### config.mk
export PLATFORM = ihp-sg13g2
export DESIGN_NAME = sisc_ctrl_mc
export DESIGN_NICKNAME = d
export VERILOG_FILES = /design/src/rtl/sisc_ctrl_mc.sv
export SDC_FILE = /design/constraint.sdc
export NUM_CORES = 1
export LEC_CHECK = 0
export ABC_AREA = 1
export BUFFER_PORTS_ARGS = -buffer_cell sg13g2_buf_1
export CELL_PAD_IN_SITES_DETAIL_PLACEMENT = 0
export CELL_PAD_IN_SITES_GLOBAL_PLACEMENT = 1
export CORE_AREA = 20 20 83 86
export CTS_CLUSTER_SIZE = 7
export DETAILED_ROUTE_END_ITERATION = 10
export DIE_AREA = 0 0 103 106
export HOLD_SLACK_MARGIN = 0.05
export PLACE_DENSITY_LB_ADDON = 0.1
export SLEW_MARGIN = 20
export SYNTH_ARGS = -nofsm -noshare
export SYNTH_HDL_FRONTEND = slang
export SYNTH_SLANG_ARGS = --single-unit
### constraint.sdc
create_clock -name clk -period 2.32 [get_ports clk]
set_clock_uncertainty 0.1 [all_clocks]
set_input_delay 0.232 -clock clk [delete_from_list [all_inputs] [get_ports clk]]
set_output_delay 0.232 -clock clk [all_outputs]
set_load 0.02 [all_outputs]
### src/rtl/sisc_ctrl_mc.sv
// sisc_ctrl_mc: multi-cycle control FSM for the SISC datapath.
// Sequences fetch, decode, execute, data-memory access and register
// writeback, and provides a HALT state left through resume.
// Optional build macro CTRL_MEM_TIMEOUT_EN: a MEM access that waits
// TO_CYCLES cycles without mem_ack raises a sticky mem_err and halts.
module sisc_ctrl_mc #(
    parameter int OPC_W     = 4,
    parameter int MM_W      = 4,
    parameter int ALU_OP_W  = 2,
    parameter int TO_CYCLES = 16
) (
    input  logic                clk,
    input  logic                rst_f,
    input  logic [OPC_W-1:0]    opcode,
    input  logic [MM_W-1:0]     mm,
    input  logic [MM_W-1:0]     stat,
    input  logic                mem_ack,
    input  logic                resume,
    output logic                rf_we,
    output logic [ALU_OP_W-1:0] alu_op,
    output logic                wb_sel,
    output logic                rd_sel,
    output logic                br_sel,
    output logic                pc_rst,
    output logic                pc_write,
    output logic                pc_sel,
    output logic                ir_load,
    output logic                mem_req,
    output logic                mem_we,
    output logic                halted,
    output logic                mem_err
);

    typedef enum logic [2:0] {
        S_START0,
        S_START1,
        S_FETCH,
        S_DECODE,
        S_EXECUTE,
        S_MEM,
        S_WRITEBACK,
        S_HALT
    } state_t;

    localparam logic [OPC_W-1:0] OP_LOD = OPC_W'(1);
    localparam logic [OPC_W-1:0] OP_STR = OPC_W'(2);
    localparam logic [OPC_W-1:0] OP_BRA = OPC_W'(4);
    localparam logic [OPC_W-1:0] OP_BRR = OPC_W'(5);
    localparam logic [OPC_W-1:0] OP_BNE = OPC_W'(6);
    localparam logic [OPC_W-1:0] OP_ALU = OPC_W'(8);
    localparam logic [OPC_W-1:0] OP_HLT = OPC_W'(15);

    state_t r_state;
    state_t w_next;
    logic   w_all_set;
    logic   w_none_set;
    logic   w_to_hit;

    assign w_all_set  = ((mm & stat) == mm);
    assign w_none_set = ((mm & stat) == '0);

`ifdef CTRL_MEM_TIMEOUT_EN
    localparam int CNT_W = $clog2(TO_CYCLES + 1);

    logic [CNT_W-1:0] r_to_cnt;
    logic             r_mem_err;

    // The cycle that would bring the count to TO_CYCLES; an ack in that
    // same cycle wins, so the ack term is part of the hit condition.
    assign w_to_hit = (r_state == S_MEM) && !mem_ack &&
                      (r_to_cnt == CNT_W'(TO_CYCLES - 1));

    // Count ack-less MEM cycles; held at zero outside MEM so every entry starts clean.
    always_ff @(posedge clk or posedge rst_f) begin
        if (rst_f)
            r_to_cnt <= '0;
        else if (r_state != S_MEM)
            r_to_cnt <= '0;
        else if (!mem_ack)
            r_to_cnt <= r_to_cnt + 1'b1;
    end

    // Sticky error flag, cleared only by reset.
    always_ff @(posedge clk or posedge rst_f) begin
        if (rst_f)
            r_mem_err <= 1'b0;
        else if (w_to_hit)
            r_mem_err <= 1'b1;
    end

    assign mem_err = r_mem_err;
`else
    assign w_to_hit = 1'b0;
    assign mem_err  = 1'b0;
`endif

    // State register; reset forces START0 asynchronously.
    always_ff @(posedge clk or posedge rst_f) begin
        if (rst_f)
            r_state <= S_START0;
        else
            r_state <= w_next;
    end

    // Next-state and combinational control outputs from present state and IR fields.
    always_comb begin
        w_next   = r_state;
        rf_we    = 1'b0;
        alu_op   = '0;
        wb_sel   = 1'b0;
        rd_sel   = 1'b0;
        br_sel   = 1'b0;
        pc_rst   = 1'b0;
        pc_write = 1'b0;
        pc_sel   = 1'b0;
        ir_load  = 1'b0;
        mem_req  = 1'b0;
        mem_we   = 1'b0;
        halted   = 1'b0;
        case (r_state)
            S_START0: begin
                pc_rst = 1'b1;
                w_next = S_START1;
            end
            S_START1: w_next = S_FETCH;
            S_FETCH: begin
                ir_load  = 1'b1;
                pc_write = 1'b1;
                w_next   = S_DECODE;
            end
            S_DECODE: w_next = (opcode == OP_HLT) ? S_HALT : S_EXECUTE;
            S_EXECUTE: begin
                w_next = S_FETCH;
                case (opcode)
                    OP_ALU: begin
                        alu_op = (mm == MM_W'(8)) ? ALU_OP_W'(1) : '0;
                        w_next = S_WRITEBACK;
                    end
                    OP_BRA, OP_BRR: begin
                        if (w_all_set) begin
                            pc_sel   = 1'b1;
                            pc_write = 1'b1;
                            br_sel   = (opcode == OP_BRA);
                        end
                    end
                    OP_BNE: begin
                        if (w_none_set) begin
                            pc_sel   = 1'b1;
                            pc_write = 1'b1;
                            br_sel   = 1'b1;
                        end
                    end
                    OP_LOD, OP_STR: w_next = S_MEM;
                    default: w_next = S_FETCH;
                endcase
            end
            S_MEM: begin
                mem_req = 1'b1;
                mem_we  = (opcode == OP_STR);
                if (mem_ack)
                    w_next = (opcode == OP_LOD) ? S_WRITEBACK : S_FETCH;
                else if (w_to_hit)
                    w_next = S_HALT;
            end
            S_WRITEBACK: begin
                rf_we  = 1'b1;
                wb_sel = (opcode == OP_LOD);
                rd_sel = (opcode == OP_ALU);
                w_next = S_FETCH;
            end
            S_HALT: begin
                halted = 1'b1;
                if (resume)
                    w_next = S_FETCH;
            end
            default: w_next = S_START0;
        endcase
    end

endmodule

* Word-level counts from Yosys, hierarchy flattened
Cells that the tools add are included.
** Operators by class
- Add/sub/neg operators :: 0
- Multipliers :: 0
- Div/mod/pow operators :: 0
- $lt $le $gt $ge :: 0
- Equality and inequality tests :: 18
- Shift-type cells :: 0
- Muxes and demuxes :: 25
- Bitwise logic cells :: 1
- Reductions and logical operators :: 6
** Operator list (number)
- 3-bit one-hot mux with 7 select lines :: 1
- 1-bit 2-to-1 mux :: 16
- 3-bit == test, second input constant :: 4
- 4-bit by 3-bit == test with 1-bit output, second input constant :: 3
- 4-bit == test, second input constant :: 3
- 3-bit 2-to-1 mux :: 3
- 3-bit by 2-bit == test with 1-bit output, second input constant :: 2
- 1-bit one-hot mux with 2 select lines :: 3
- 3-bit one-hot mux with 2 select lines :: 1
- 2-bit OR reduction :: 3
- 4-bit AND :: 1
- 4-bit by 1-bit == test with 1-bit output, second input constant :: 1
- 4-bit by 2-bit == test with 1-bit output, second input constant :: 1
- 4-bit == test :: 1
- 4-bit logical NOT :: 1
- 2-bit != test, second input constant :: 2
- 3-bit by 1-bit == test with 1-bit output, second input constant :: 1
- 3-bit logical NOT :: 1
- 2-bit 2-to-1 mux :: 1
- 2-bit AND reduction :: 1
** Word-level totals
- Register bits after elaboration :: 3
- Latch bits :: 0
- Bits in writable memories :: 0
- Bits in read-only memories :: 0
- Input bits :: 16
- Output and inout bits :: 14
- Word-level logic and storage cells :: 51
- Memories :: 0

* Longest topological paths before layout
Gate-level depths: netlist (run 1).
- Word-level depth :: 5
- Mapped depth :: 7

* Least setup slack after synthesis (run 1)
Ideal clock, no wire load.
- Kind :: register to output
- Start :: register r_state[1]
- End :: output rd_sel
- Data arrival time :: 0.808 ns
- Required time :: 1.988 ns
- Setup slack :: 1.180 ns
- Stages on the path, launching flop included :: 4
- Cells stage by stage :: dfrbpq_1 > inv_4 > nor3_1 > nor2b_1
** Between the ends
- Cells in the longest elaborated chain, start to end :: 2
** RTL lines
- from (decl) :: line 53 : state_t r_state;
- from (signal assigned) :: line 102 : r_state <= w_next;
- 3-bit == test :: line 120 : case (r_state)
- 1-bit 2-to-1 mux :: line 120
- to (decl) :: line 22 : output logic rd_sel,
No other way between the ends.

* Worst setup path after layout (run 1)
- Start :: register r_state[0]
- End :: output br_sel
** Between the ends
- Cells in the longest elaborated chain, start to end :: 2
** RTL lines
- 3-bit == test :: line 120
- 1-bit 2-to-1 mux :: line 120
- to (decl) :: line 23 : output logic br_sel,
No other way between the ends.

==> run_results.csv, run 1 <==
group,metric,value,unit
final_layout,fillCellCount,294,
sta,grt_setup_unrepaired,"false",
clock_network,clockRootBuffer,"buf_2",
global_routing,grt_pass1_vias,524,
synthesis,syn_area,735,sq um
clock_network,holdBufCountCts,0,
synthesis,ys_seq_area_share,20.0,%
final_layout,layout_common_cells,"27 x buf_1, 17 x nand2_1, 15 x inv_1",
pwr,p_int,0.186,mW
global_routing,grt.total_usage,2.84,%
clock_network,cts_tree,"built",
global_routing,grt_max_degree,7,
pwr,pwr-share-clk,13.8,%
synthesis,ys_warn_count,1,
final_layout,num_antenna_cells,0,
clock_network,cts_buffers,3,
sta,fin_crit,1.26,ns
final_layout,syn_to_final_growth,30.1,%
global_routing,grt_overflow_total,0,
clock_network,cts_setup_buffers,0,
worst_setup_path,worstSetupStartpointType,"flip-flop",
worst_setup_path,critPathSlowestCell,"dfrbpq_1",
sta,setup_viol,0,
synthesis,ys_top_cells_by_area,"dfrbpq_1 20%, nand2_1 17%, inv_1 10%, nand3_1 9.9%, nor2_1 9.9%",
clock_network,htree_num_levels,1,
sta,finalCritPeriodShare,54.2,%
pwr,p_sw,0.134,mW
worst_hold_path,hp-class,"in -> reg",
sta,tns,0,ns
synthesis,netlist.area_leader.share,20.0,%
clock_network,clock_path_buffers,2,
pwr,power_frac_comb,47.5,%
die,core_area,0.00377,sq mm
final_layout,drive_above_1_share,7.41,%
die,tap-cell-count,0,
routing,drc_errors,0,
pwr,seq_power_share,38.6,%
routing,wirelength,2130,um
global_routing,antenna_found_initial,0,
routing,ant_nets,0,
status,status,"completed",
worst_setup_path,critPathKind,"reg -> out",
global_routing,grt_pass1_wl,3260,um
sta,worst_slack,1.06,ns
synthesis,syn_area_per_cell,9.42,sq um
final_layout,layout_commonest_cell,"buf_1",
die,die_w,103,um
worst_setup_path,critPathMaxStageDelay,0.22,ns
pwr,vdd_drop_max,2120,uV
pwr,leakagePower,174,nW
worst_setup_path,worst_setup_path_end_kind,"primary output",
run,drv_cap,0,
final_layout,top_register,"r_state",
synthesis,syn_inst,78,
routing,first_pass_iters,6,
placement,gp_congestion,0.530,
die,rows,16,
sta,tightest_slew,0.206,ns
clock_network,path_clk_slew,0.03,ns
routing,drt-wirelength-per-cell,19.7,um
final_layout,largest_reg_flops,3,
final_layout,nets,125,
pwr,power_density,335,mW/mm^2
routing,routed_via_density,4.69,
clock_network,cts-resized-gates,0,
clock_network,insertion_delay,0.14,ns
worst_setup_path,critPathArrivalTime,0.92,ns
worst_setup_path,critical_path_required,1.99,ns
final_layout,largestRegisters,"r_state x3",
placement,pre_cts_slack,1.09,ns
die,start_util,19.5,%
worst_setup_path,worstPathCellList,"nor2_2, inv_2, nor4_1, nand2_1, nor2b_1, buf_1",
sta,maxSlewViolCount,0,
pwr,swShare,41.8,%
placement,dp_hpwl,1940,um
worst_setup_path,critPathMaxFanout,6,
sta,slew_headroom,91.8,%
routing,vias,507,
die,die_area,0.0109,sq mm
sta,max_freq,796,MHz
synthesis,ys_seq_elements,3,
routing,drtIter0Drc,21,
die,die_y,106,um
clock_network,numClockSinks,3,
sta,hold_viol,0,
sta,fanout_violations,0,
synthesis,synth_largest_area_cell,"dfrbpq_1",
synthesis,synth.distinct_cells,17,
die,io_pins,30,
placement,port_buffers,27,
-- metrics by stage --
stage	instance area [sq um]	utilization (%)	hold WS, ns	instances	total power, mW
3_3_place_gp	924	24.5	0.331	104	0.285
3_5_place_dp	924	24.5	0.323	104	0.281
5_1_grt	956	25.3	0.186	108	0.355
6_report	956	25.3	0.176	108	0.320
2_1_floorplan	742	-	0.243	79	0.229
4_1_cts	956	25.3	0.174	108	0.327
-- power by group through the flow --
stage / logic (mW) / clock network (mW) / registers (mW)
after detailed placement: 0.157 / 0 / 0.125
after global routing: 0.178 / 0.0508 / 0.126
after CTS: 0.157 / 0.0458 / 0.124
after global placement: 0.159 / 0 / 0.126
after floorplan: 0.108 / 0 / 0.121
final: 0.152 / 0.0442 / 0.124
-- critical path, delay by kind of cell, from the launching register on --
family        cells  cell delay (ns)
simple gates      4             0.39
buf+inv           2             0.18
flops             1             0.22
-- final timing paths --
| check | endpoint | start | cells after the start | slack, ns |
|---|---|---|---|---|
| worst max-delay path | br_sel | r_state[0] | 6 | 1.06 |
| worst min-delay path | r_state[1] | mem_ack | 3 | 0.18 |
| worst max register to register | r_state[2] | r_state[0] | 5 | 1.39 |
| worst min register to register | r_state[0] | r_state[2] | 3 | 0.32 |
| max in group asynchronous | r_state[2] | rst_f | 2 | 1.86 |
| min in group asynchronous | r_state[1] | rst_f | 2 | 0.24 |
-- cell type report --
class / count / area [sq um] / share of cell area, %
clock buffers: 3 / 27.2 / 2.85
multi-input cells: 56 / 472 / 49.3
inverters: 16 / 94.3 / 9.87
repair buffers: 27 / 196 / 20.5
flip-flops and latches: 3 / 147 / 15.4
tie cells: 2 / 14.5 / 1.52
clock inverters: 1 / 5.44 / 0.569
-- cell families (layout without fill, tap and decap cells) --
kind of cell    Yosys count  after routing  share of synthesized area [%]
compound gates            6              6                           7.41
flops                     3              3                           20.0
simple gates             50             50                           56.8
buf+inv                  18             47                           14.8
other cells               1              2                          0.988
-- Yosys cell counts --
| library cell | n |
|---|---|
| nor4_1 | 2 |
| inv_2 | 1 |
| nand2_1 | 17 |
| inv_4 | 1 |
| nand3_1 | 8 |
| nor2b_1 | 4 |
| nor2_2 | 3 |
| buf_1 | 2 |
| tielo | 1 |
| nor3_1 | 3 |
| dfrbpq_1 | 3 |
| a21oi_1 | 4 |
| nor2_1 | 10 |
| nand3b_1 | 1 |
| nand2b_1 | 2 |
| o21ai_1 | 2 |
| inv_1 | 14 |
-- per-layer routing --
| metal | up-vias | wire length, um | GRT usage [%] | part of all wire (%) |
|---|---|---|---|---|
| Metal5 | - | 0 | 0 | 0 |
| Metal4 | 0 | 6 | 0 | 0.28 |
| Metal3 | 2 | 1100 | 5.13 | 52 |
| Metal2 | 207 | 1020 | 6.39 | 48 |
| Metal1 | 298 | - | - | - |
(Power assumes the default switching activity.)
==> run 2: changes to the inputs <==
==> constraint.sdc (replaced) <==
create_clock -name clk -period 1 [get_ports clk]
set_clock_uncertainty 0.1 [all_clocks]
set_input_delay 0.1 -clock clk [delete_from_list [all_inputs] [get_ports clk]]
set_output_delay 0.1 -clock clk [all_outputs]
set_load 0.02 [all_outputs]
==> run_results.csv, run 2 (synthesized netlist as in run 1, its figures left out) <==
group,metric,value,unit
status,status,"finished, violations left",
status,violations,"setup timing",
pwr,power.total,0.936,mW
clock_network,cts_tree,"built",
clock_network,path_clk_slew,0.03,ns
sta,fanout_violations,0,
worst_setup_path,critical_path_required,0.80,ns
global_routing,grt_max_degree,6,
clock_network,htree_num_levels,1,
placement,dp.cells,110,
die,core_area,0.00377,sq mm
final_layout,layout_commonest_cell,"buf_1",
sta,maxSlewViolCount,0,
routing,vias,523,
pwr,leakagePower,162,nW
final_layout,largestRegisters,"r_state x3",
die,tap-cell-count,0,
global_routing,antenna_found_initial,0,
sta,grt_setup_unrepaired,"true",
clock_network,holdBufCountCts,0,
routing,drtIter0Drc,10,
routing,drt-wirelength-per-cell,18.7,um
die,die_w,103,um
sta,setup_viol,1,
final_layout,layout_common_cells,"21 x buf_1, 16 x nand2_1, 14 x inv_1",
clock_network,clock_path_buffers,2,
routing,ant_nets,0,
die,io_pins,30,
worst_setup_path,critPathArrivalTime,0.81,ns
die,start_util,19.5,%
clock_network,clockRootBuffer,"buf_2",
placement,placed_area,0.00102,sq mm
worst_hold_path,hp-class,"in -> async",
routing,drc_errors,0,
final_layout,final_cells,117,
sta,hold_viol,0,
global_routing,grt_overflow_total,0,
sta,max_freq,987,MHz
global_routing,grt_pass1_vias,582,
pwr,power_density,786,mW/mm^2
final_layout,multi_input_area,523,sq um
final_layout,stdcell_area,0.00119,sq mm
final_layout,nets,134,
placement,dp_hpwl,1950,um
pwr,vdd_drop_max,4500,uV
final_layout,top_register,"r_state",
die,die_y,106,um
clock_network,insertion_delay,0.13,ns
worst_setup_path,worst_setup_path_end_kind,"primary output",
global_routing,grt_pass1_wl,3380,um
routing,wirelength,2190,um
die,rows,16,
sta,fin_crit,1.01,ns
worst_setup_path,critPathMaxFanout,4,
clock_network,cts_buffers,3,
placement,pre_cts_slack,0.00952,ns
sta,tightest_slew,0.191,ns
global_routing,grt.total_usage,2.87,%
run,drv_cap,0,
sta,finalCritPeriodShare,101,%
sta,slew_headroom,92.4,%
worst_setup_path,reg2reg_depth,7,
final_layout,seq_area,151,sq um
final_layout,num_antenna_cells,0,
worst_setup_path,worstSetupStartpointType,"flip-flop",
worst_setup_path,critPathKind,"reg -> out",
routing,routed_via_density,4.47,
placement,port_buffers,27,
final_layout,drive_above_1_share,30.8,%
routing,first_pass_iters,4,
final_layout,largest_reg_flops,3,
die,die_area,0.0109,sq mm
placement,gp_congestion,0.532,
sta,worst_slack,-0.0130,ns
final_layout,syn_to_final_growth,62.0,%
sta,tns,-0.0130,ns
final_layout,fillCellCount,292,
clock_network,numClockSinks,3,
-- run 2: changes by cell type in the layout (fill, tap and decap cells not counted), moves of 2 or more --
cell	change
nor2_2	+4
nor2b_1	-2
nor3_2	+2
buf_8	+5
dfrbpq_2	+2
nor3_1	-2
buf_2	+9
nor2_1	-4
dfrbpq_1	-2
buf_1	-6
nor2b_2	+2
-- run 2: metrics by stage --
stage | hold WS, ns | utilization (%)
after floorplan | 0.111 | -
after CTS | 0.102 | 29.6
after global routing | 0.108 | 31.5
after detailed placement | 0.240 | 26.9
final | 0.102 | 31.5
after global placement | 0.239 | 26.9
-- run 2: report_power, final --
| part | internal (mW) | switching (mW) |
|---|---|---|
| combinational | 0.260 | 0.302 |
| clock | 0.0613 | 0.0347 |
| sequential | 0.250 | 0.0281 |
| total | 0.571 | 0.365 |
-- run 2: repair_timing --
item	CTS	global route
resized for setup	15	12
endpoints found under the hold margin	0	0
pin swaps	3	3
setup buffers	2	1
setup endpoints to repair	8	11
-- run 2: layout make-up --
| cell class | instances | area share (%) |
|---|---|---|
| clock buffers | 3 | 2.29 |
| clock inverters | 1 | 0.457 |
| repair buffers | 36 | 30.8 |
| tie cells | 2 | 1.22 |
| flip-flops and latches | 3 | 12.7 |
| inverters | 16 | 8.69 |
| multi-input cells | 56 | 43.9 |
-- run 2: layer usage --
layer / vias to the layer above / track usage, % / wire length, um
Metal5: - / 0 / 0
Metal4: 0 / 0 / 6
Metal3: 2 / 4.64 / 1050
Metal2: 205 / 7.22 / 1130
Metal1: 316 / - / -
-- run 2: final timing paths --
| path | start | end | slack [ns] |
|---|---|---|---|
| setup / recovery | r_state[1] | br_sel | -0.01 |
| hold / removal | rst_f | r_state[0] | 0.10 |
| setup reg to reg | r_state[1] | r_state[0] | 0.10 |
| hold reg to reg | r_state[2] | r_state[2] | 0.34 |
| max in group asynchronous | rst_f | r_state[1] | 0.68 |
| min in group clk | mem_ack | r_state[1] | 0.12 |
-- run 2: worst max-delay path, cell delays in order (launching register included) --
cell      delay (ns)
dfrbpq_2        0.19
nor2_2          0.07
inv_2           0.06
nor4_2          0.10
nand2_2         0.08
nor2b_1         0.07
buf_2           0.11
==> run 3: changes to the inputs <==
--- a/config.mk
+++ b/config.mk
@@ -10,6 +10,7 @@
 export CELL_PAD_IN_SITES_DETAIL_PLACEMENT = 0
 export CELL_PAD_IN_SITES_GLOBAL_PLACEMENT = 1
 export CORE_AREA = 20 20 83 86
+export CTS_BUF_LIST = sg13g2_buf_8
 export CTS_CLUSTER_SIZE = 7
 export DETAILED_ROUTE_END_ITERATION = 10
 export DIE_AREA = 0 0 103 106
==> run_results.csv, run 3 (synthesized netlist as in run 1, its figures left out) <==
group,metric,value,unit
worst_setup_path,worstReg2RegStart,"r_state[1]",
sta,max_freq,1010,MHz
pwr,p_int,0.727,mW
pwr,swShare,34.5,%
global_routing,grt.total_usage,2.90,%
routing,vias,525,
die,start_util,19.5,%
pwr,vdd_drop_max,7030,uV
pwr,power_density,904,mW/mm^2
final_layout,largestRegisters,"r_state x3",
worst_setup_path,critPathKind,"reg -> out",
sta,slew_headroom,92.3,%
final_layout,final_cells,118,
clock_network,cts_buffers,3,
routing,drc_errors,0,
routing,drt-wirelength-per-cell,18.6,um
placement,dp.cells,110,
sta,finalCritPeriodShare,99.2,%
die,io_pins,30,
sta,grt_setup_unrepaired,"true",
final_layout,top_register,"r_state",
routing,drtIter0Drc,11,
global_routing,grt_pass1_wl,3420,um
worst_setup_path,worst_setup_path_end_kind,"primary output",
clock_network,numClockSinks,3,
global_routing,grt_max_degree,6,
final_layout,largest_reg_flops,3,
worst_setup_path,worstPathCellList,"nor2_2, inv_2, nor4_2, nand2_2, nor2b_1, buf_2",
die,core_area,0.00377,sq mm
sta,maxSlewViolCount,0,
worst_setup_path,critical_path_required,0.80,ns
pwr,leakagePower,162,nW
clock_network,htree_num_levels,1,
final_layout,nets,135,
final_layout,syn_to_final_growth,67.2,%
pwr,seq_power_share,25.0,%
pwr,p_sw,0.383,mW
worst_setup_path,worstSetupStartpointType,"flip-flop",
placement,placed_area,0.00102,sq mm
clock_network,insertion_delay,0.12,ns
clock_network,path_clk_slew,0.02,ns
clock_network,cts_tree,"built",
sta,fanout_violations,0,
final_layout,layout_common_cells,"25 x buf_1, 16 x nand2_1, 14 x inv_1",
placement,port_buffers,27,
die,tap-cell-count,0,
worst_setup_path,critPathMaxStageDelay,0.19,ns
worst_setup_path,critPathMaxFanout,4,
final_layout,layout_commonest_cell,"buf_1",
die,die_area,0.0109,sq mm
final_layout,stdcell_area,0.00123,sq mm
worst_setup_path,rrSetupSlack,0.10,ns
pwr,power.total,1.11,mW
global_routing,grt_overflow_total,0,
pwr,power_frac_comb,50.2,%
routing,wirelength,2200,um
worst_hold_path,hp-class,"in -> async",
routing,ant_nets,0,
sta,hold_viol,0,
placement,gp_congestion,0.532,
worst_setup_path,critPathArrivalTime,0.79,ns
sta,tightest_slew,0.192,ns
placement,dp_hpwl,1950,um
worst_setup_path,reg2reg_depth,7,
die,die_w,103,um
final_layout,drive_above_1_share,26.3,%
die,rows,16,
clock_network,clock_path_buffers,2,
global_routing,antenna_found_initial,0,
run,drv_cap,0,
clock_network,holdBufCountCts,0,
die,die_y,106,um
routing,routed_via_density,4.45,
final_layout,num_antenna_cells,0,
worst_setup_path,rr_endpoint,"r_state[0]",
sta,fin_crit,0.992,ns
worst_setup_path,critPathSlowestCell,"dfrbpq_2",
global_routing,grt_pass1_vias,577,
status,status,"completed",
sta,setup_viol,0,
routing,first_pass_iters,4,
clock_network,clockRootBuffer,"buf_8",
pwr,pwr-share-clk,24.8,%
[run 3: changes by cell type in the layout (fill, tap and decap cells not counted), sizes merged]
cell | previous run | this run
buf | 39 | 40
[run 3: how the worst max path moves through the flow]
stage | from | slack, ns | cells past startpoint | end
final | r_state[1] | 0.008 | 6 | br_sel
after global routing | r_state[1] | -0.05 | 6 | br_sel
after CTS | r_state[1] | -0.02 | 6 | br_sel
after detailed placement | opcode[0] | 0.01 | 9 | br_sel
after global placement | opcode[0] | 0.02 | 9 | br_sel
after floorplan | r_state[0] | 0.02 | 5 | r_state[0]
[run 3: worst max-delay path: cells and delay by family, from the launching register on]
kind / cells / cell delay (ns)
and+or+nand+nor: 4 / 0.32
DFF: 1 / 0.19
buffers and inverters: 2 / 0.17
[run 3: final cells by class]
class	instances	area (sq um)
fill	288	2550
multi-input combinational	56	515
timing repair buffer	37	368
sequential	3	151
inverter	16	103
clock buffer	3	70.8
tie	2	14.5
clock inverter	1	5.44
[run 3: power by group through the flow]
stage	Clock (mW)	Combinational, mW	Sequential [mW]
6_report	0.275	0.557	0.278
5_1_grt	0.282	0.614	0.280
4_1_cts	0.278	0.526	0.271
3_5_place_dp	0	0.489	0.270
3_3_place_gp	0	0.501	0.269
2_1_floorplan	0	0.255	0.283
[run 3: metal layers]
layer   vias up  GRT usage (%)  routed length, um
Metal4        0              0                  0
Metal1      319              -                  -
Metal2      206           7.36               1140
Metal3        0           4.64               1060
Metal5        -              0                  0
[run 3: stage by stage]
step	TNS (ns)	setup slack (ns)	util, %	hold slack (ns)
finish	0	0.00793	32.5	0.118
global placement	0	0.0228	26.9	0.239
global route	-0.127	-0.0539	32.5	0.129
CTS	-0.0237	-0.0237	30.3	0.119
floorplan	0	0.0176	-	0.111
detailed placement	0	0.00952	26.9	0.240
[run 3: what timing repair did]
item | in CTS | in global routing
setup endpoints to repair | 8 | 10
gates resized for setup | 12 | 10
setup buffers | 2 | 2
pin swaps | 3 | 3
endpoints found under the hold margin | 0 | 0
